===== src/rtl/rw_arb_pkg.sv =====
// Shared types and constants for the read/write burst arbiter.
//   arb_state_t : grant state (idle, read burst, write burst)
//   GNT_READ / GNT_WRITE : encoding of the served direction (read_or_write, last_served)
//   DEF_* : default widths for the arbiter and its testbench
package rw_arb_pkg;

    localparam int unsigned DEF_R_WIDTH = 32;
    localparam int unsigned DEF_W_WIDTH = 64;
    localparam int unsigned DEF_LEN_W   = 4;

    typedef enum logic [1:0] {
        ARB_IDLE  = 2'd0,
        ARB_READ  = 2'd1,
        ARB_WRITE = 2'd2
    } arb_state_t;

    localparam logic GNT_READ  = 1'b0;
    localparam logic GNT_WRITE = 1'b1;

endpackage


===== src/rtl/rw_arb_skid.sv =====
// Two-entry valid/ready register slice. Accepts a new word whenever it is
// not full, so a continuous stream passes at full rate with one cycle of latency.
//   clk, rst   : clock, synchronous active-low reset (empties the slice)
//   i_data/i_valid/o_ready : upstream side
//   o_data/o_valid/i_ready : downstream side (o_data is the head register)
module rw_arb_skid #(
    parameter int unsigned WIDTH = 66
) (
    input  logic             clk,
    input  logic             rst,
    input  logic [WIDTH-1:0] i_data,
    input  logic             i_valid,
    output logic             o_ready,
    output logic [WIDTH-1:0] o_data,
    output logic             o_valid,
    input  logic             i_ready
);

    logic [1:0]       r_count;
    logic [WIDTH-1:0] r_buf0;
    logic [WIDTH-1:0] r_buf1;
    logic             w_push;
    logic             w_pop;

    assign o_ready = (r_count != 2'd2);
    assign o_valid = (r_count != 2'd0);
    assign o_data  = r_buf0;
    assign w_push  = i_valid & o_ready;
    assign w_pop   = o_valid & i_ready;

    // r_buf0 is always the head; r_buf1 only holds a word while the head is stalled.
    always_ff @(posedge clk) begin
        if (!rst) begin
            r_count <= 2'd0;
            r_buf0  <= '0;
            r_buf1  <= '0;
        end else begin
            case ({w_push, w_pop})
                2'b10: begin
                    if (r_count == 2'd0) r_buf0 <= i_data;
                    else                 r_buf1 <= i_data;
                    r_count <= r_count + 2'd1;
                end
                2'b01: begin
                    r_buf0  <= r_buf1;
                    r_count <= r_count - 2'd1;
                end
                2'b11: begin
                    if (r_count == 2'd1) begin
                        r_buf0 <= i_data;
                    end else begin
                        r_buf0 <= r_buf1;
                        r_buf1 <= i_data;
                    end
                end
                default: ;
            endcase
        end
    end

endmodule


===== src/rtl/rw_burst_arbiter.sv =====
// Round-robin arbiter sharing one cache datapath port between a read and a
// write requester; the grant is held for a whole burst.
//   clk, rst                        : clock, synchronous active-low reset
//   rdata/r_valid/r_len/r_ready     : read requester (data zero-extended on output)
//   wdata/w_valid/w_len/w_ready     : write requester
//   out_data/out_valid/out_ready    : granted beat stream to the cache pipeline
//   read_or_write, out_last         : beat tags (0 = read, 1 = write; final beat)
// Build option RW_ARB_OUT_REG_EN: registers the output stream through a
// two-entry skid slice (+1 cycle latency); undefined gives a combinational path.
module rw_burst_arbiter
    import rw_arb_pkg::*;
#(
    parameter int unsigned R_WIDTH = DEF_R_WIDTH,
    parameter int unsigned W_WIDTH = DEF_W_WIDTH,
    parameter int unsigned LEN_W   = DEF_LEN_W
) (
    input  logic               clk,
    input  logic               rst,
    input  logic [R_WIDTH-1:0] rdata,
    input  logic               r_valid,
    input  logic [LEN_W-1:0]   r_len,
    output logic               r_ready,
    input  logic [W_WIDTH-1:0] wdata,
    input  logic               w_valid,
    input  logic [LEN_W-1:0]   w_len,
    output logic               w_ready,
    output logic [W_WIDTH-1:0] out_data,
    output logic               out_valid,
    input  logic               out_ready,
    output logic               read_or_write,
    output logic               out_last
);

    arb_state_t         r_state;
    logic [LEN_W-1:0]   r_burst_len;
    logic [LEN_W-1:0]   r_beat_cnt;
    logic               r_last_served;

    logic               w_active;
    logic               w_sel_valid;
    logic               w_sel_ready;
    logic [W_WIDTH-1:0] w_sel_data;
    logic               w_dir;
    logic               w_last;
    logic               w_hs;

    assign w_active = (r_state != ARB_IDLE);
    assign w_last   = w_active && (r_beat_cnt == r_burst_len);
    assign w_hs     = w_sel_valid & w_sel_ready;
    assign r_ready  = (r_state == ARB_READ)  & w_sel_ready;
    assign w_ready  = (r_state == ARB_WRITE) & w_sel_ready;

    // Mux the granted requester onto the internal beat stream; idle drives zeros.
    always_comb begin
        w_sel_valid = 1'b0;
        w_sel_data  = '0;
        w_dir       = GNT_READ;
        case (r_state)
            ARB_READ: begin
                w_sel_valid = r_valid;
                w_sel_data  = W_WIDTH'(rdata);
                w_dir       = GNT_READ;
            end
            ARB_WRITE: begin
                w_sel_valid = w_valid;
                w_sel_data  = wdata;
                w_dir       = GNT_WRITE;
            end
            default: ;
        endcase
    end

    // Grant FSM: round-robin pick in IDLE, lock until the last beat handshakes.
    always_ff @(posedge clk) begin
        if (!rst) begin
            r_state       <= ARB_IDLE;
            r_last_served <= GNT_WRITE;
            r_beat_cnt    <= '0;
            r_burst_len   <= '0;
        end else begin
            case (r_state)
                ARB_IDLE: begin
                    if (r_valid && (!w_valid || (r_last_served == GNT_WRITE))) begin
                        r_state     <= ARB_READ;
                        r_burst_len <= r_len;
                        r_beat_cnt  <= '0;
                    end else if (w_valid) begin
                        r_state     <= ARB_WRITE;
                        r_burst_len <= w_len;
                        r_beat_cnt  <= '0;
                    end
                end
                ARB_READ, ARB_WRITE: begin
                    if (w_hs) begin
                        if (w_last) begin
                            r_state       <= ARB_IDLE;
                            r_last_served <= w_dir;
                        end else begin
                            r_beat_cnt <= r_beat_cnt + LEN_W'(1);
                        end
                    end
                end
                default: r_state <= ARB_IDLE;
            endcase
        end
    end

`ifdef RW_ARB_OUT_REG_EN
    logic [W_WIDTH+1:0] w_skid_out;
    logic               w_skid_in_ready;

    // Payload packs {direction, last, data}; beat counting stays on the input side.
    rw_arb_skid #(
        .WIDTH (W_WIDTH + 2)
    ) u_skid (
        .clk     (clk),
        .rst     (rst),
        .i_data  ({w_dir, w_last, w_sel_data}),
        .i_valid (w_sel_valid),
        .o_ready (w_skid_in_ready),
        .o_data  (w_skid_out),
        .o_valid (out_valid),
        .i_ready (out_ready)
    );

    assign w_sel_ready   = w_active & w_skid_in_ready;
    assign read_or_write = w_skid_out[W_WIDTH+1];
    assign out_last      = w_skid_out[W_WIDTH];
    assign out_data      = w_skid_out[W_WIDTH-1:0];
`else
    assign w_sel_ready   = w_active & out_ready;
    assign out_valid     = w_sel_valid;
    assign out_data      = w_sel_data;
    assign read_or_write = w_dir;
    assign out_last      = w_last;
`endif

endmodule


===== config.mk =====
export PLATFORM = ihp-sg13g2
export DESIGN_NAME = rw_burst_arbiter
export DESIGN_NICKNAME = d
export VERILOG_FILES = /design/src/rtl/rw_arb_pkg.sv /design/src/rtl/rw_arb_skid.sv /design/src/rtl/rw_burst_arbiter.sv
export SDC_FILE = /design/constraint.sdc
export NUM_CORES = 1
export LEC_CHECK = 0
export BUFFER_PORTS_ARGS = -buffer_cell sg13g2_buf_4
export CORE_ASPECT_RATIO = 0.7
export CORE_UTILIZATION = 39
export CTS_BUF_LIST = sg13g2_buf_16
export DETAILED_ROUTE_END_ITERATION = 10
export GPL_ROUTABILITY_DRIVEN = 1
export PLACE_DENSITY = 0.95
export SYNTH_ARGS = -nofsm -noshare
export SYNTH_HDL_FRONTEND = slang
export SYNTH_SLANG_ARGS = --single-unit
export TNS_END_PERCENT = 10

===== constraint.sdc =====
create_clock -name clk -period 2.75 [get_ports clk]
set_input_delay 0.1375 -clock clk [delete_from_list [all_inputs] [get_ports clk]]
set_output_delay 0.1375 -clock clk [all_outputs]
set_load 0.05 [all_outputs]

==> impl_metrics.py <==
metrics = {
    "critical_path": {
        "cp.arrival_ns": 1.63,
        "crit_buf_inv": 6,
        "cpLargestDelayFamily": "buffers and inverters",
        "crit_type": "reg -> out",
        "worstPathCellList": "buf_1, inv_1, nor2_1, buf_1, buf_1, a22oi_1, inv_1, buf_4",
        "worst-path-max-fanout": 8,
        "critPathMaxStageDelay_ns": 0.25,
        "cp-end-kind": "output port",
        "critical_path.slowest_cell": "nor2_1",
        "cp.required_ns": 2.61,
        "r2r_setup_slack_ns": 1.38,
        "crit_top_cell": "buf_1",
        "start_kind": "flip-flop",
    },
    "global_route": {
        "grt_start_max_net_pins": 9,
        "grt_overflow_total": 0,
        "grt_pass1_wl_mm": 18.27,
        "grt_antenna_before_repair": 0,
        "grtUsageTotal": 0.1396,
        "grt_pass1_vias": 2241,
    },
    "logic_synthesis": {
        "synth_cell_types": 27,
        "post_synth.cell_area_avg_sq_um": 11.20,
        "synth_top_flop_cell": "dfrbpq_1",
        "ys_warn_count": 1,
        "synthCells": 205,
        "synth-seq-cells": 11,
        "seq_area_frac_synth": 0.2349,
        "netlist_area_sq_mm": 0.002295,
    },
    "die": {
        "die_w_um": 126.7,
        "n_tap_cell": 0,
        "rows": 16,
        "start_util": 0.4161,
        "core_sq_mm": 0.005516,
        "die_area_sq_mm": 0.01257,
        "die_h_um": 99.19,
        "io-pin-count": 178,
    },
    "place": {
        "placed_area_sq_mm": 0.004906,
        "placed_cells": 393,
        "post-place-ws_ns": 1.158,
        "routabilityCongestion": 0.5883,
        "io_buffers": 177,
        "hpwl_mm": 11.48,
    },
    "route": {
        "via_per_inst": 5.791,
        "detail-route-antenna-nets": 0,
        "postRouteWirelength_mm": 12.92,
        "drc_errors": 0,
        "wl_per_cell_um": 32.55,
        "num_vias": 2299,
        "drt_iter0_markers": 175,
        "drt-pass1-iter-count": 4,
    },
    "sta": {
        "finalMaxSlewViolations": 0,
        "clock_skew_ns": 0.001851,
        "rsz0062_at_grt": "false",
        "fin_crit_ns": 1.765,
        "relSlewSlack": 0.8158,
        "layout_setup_ws_ns": 0.9847,
        "hold_viol": 0,
        "period_share": 0.6419,
        "setup_tns_ns": 0,
        "drv_fanout": 0,
        "worstMarginPinSlew_ns": 0.4618,
        "finalSetupViolations": 0,
        "fmax_ghz": 0.5665,
    },
    "outcome": {
        "status": "complete, no violations",
    },
    "clocking": {
        "post-cts-setup-buffer-count": 0,
        "cts_hold_buf": 0,
        "htreeDepth": 1,
        "clkTransAtPathRegs_ns": 0.02,
        "cts-root-buf": "buf_16",
        "cts.sinks": 11,
        "cts_tree": "done",
        "clock_path_buffers": 2,
        "cts_buffers": 3,
        "cts-resized-gates": 0,
        "clk_latency_ns": 0.12,
    },
    "power_and_ir_drop": {
        "worst_ir_drop_vdd_uv": 1771,
        "power.density_mw_per_mm2": 203.9,
        "leakage_nw": 98.04,
    },
    "final_layout": {
        "fin_util": 0.9151,
        "area_growth_pct": 119.9,
        "final_nets": 507,
        "diodes": 0,
        "drive_above_1_share": 0.4584,
        "post_layout_nonfiller_instances": 397,
        "fillers": 165,
        "final_area_sq_mm": 0.005048,
    },
    "worst_hold_path": {
        "worstHoldPathType": "in -> reg",
    },
    "job": {
        "maxCapViolCount": 0,
    },
}
-- per-layer routing --
metal   global-route usage  wire [um]  up-vias
Metal5                   0          0        -
Metal2              0.4004       7095     1097
Metal3              0.1808       4842      137
Metal1                   -          -     1065
Metal4             0.01061        984        0
-- metrics by stage --
stage	hold slack, ns	total power [mW]
floorplan	0.2029	0.5617
global placement	0.2951	0.7933
detailed placement	0.2944	0.8067
CTS	0.1928	1.027
global route	0.1970	1.069
finish	0.1907	1.029
-- cell usage in the layout, fill, tap and decap left out, drive strengths merged --
cell / instances
nor4: 1
or2: 2
nand4: 8
mux2: 5
nand2b: 2
and3: 1
nor2b: 1
nand3: 2
o21ai: 6
a221oi: 2
inv: 43
a21o: 1
tiehi: 11
and4: 1
dfrbpq: 11
nor3: 7
xnor2: 4
and2: 33
buf: 196
nand2: 7
a22oi: 33
a21oi: 9
nor2: 11
-- logic make-up after synthesis --
kind of cell	Yosys count	share of synthesized area
compound gates	51	0.2344
xor+xnor	4	0.02531
other cells	1	0.003164
flops	11	0.2349
buf+inv	57	0.1637
simple gates	76	0.2990
mux	5	0.03955
-- report_power, final --
group          internal (mW)  switching (mW)
combinational          0.231           0.335
clock                  0.160          0.0546
sequential             0.239          0.0102
total                  0.629           0.400
-- synthesized netlist by cell type (2+ instances only) --
cell      count  area share
o21ai_1       6       0.024
xnor2_1       4       0.025
mux2_1        5       0.040
nand2b_1      2      0.0079
buf_1         5       0.016
nand4_1       8       0.038
and2_1       33        0.13
buf_2         8       0.032
a21oi_1       9       0.036
a221oi_1      2       0.013
nor2_1       10       0.032
nor3_1        7       0.028
nand3_1       2      0.0079
dfrbpq_1     11        0.23
or2_1         2      0.0079
inv_1        42        0.10
a22oi_1      33        0.16
nand2_1       7       0.022
-- state kept, by name, indices dropped and copies added, names as in the netlist --
| register | flops |
|---|---|
| r_burst_len | 4 |
| r_last_served | 1 |
| r_state | 2 |
| r_beat_cnt | 4 |
-- worst paths after layout --
kind / depth (start not counted) / end / from
min: 2 / r_last_served / rst
min reg2reg: 2 / r_burst_len[3] / r_burst_len[3]
max reg2reg: 5 / r_beat_cnt[3] / r_state[1]
max: 8 / out_data[17] / r_state[1]
-- final cells by class --
class	count	area [sq um]	area share
Clock buffer	3	136.1	0.02696
Timing Repair Buffer	193	2685	0.5320
Multi-Input combinational cell	136	1373	0.2721
Sequential cell	11	538.9	0.1068
Inverter	42	228.6	0.04529
Clock inverter	1	5.443	0.001078
Tie cell	11	79.83	0.01582
(Power assumes the default switching activity.)
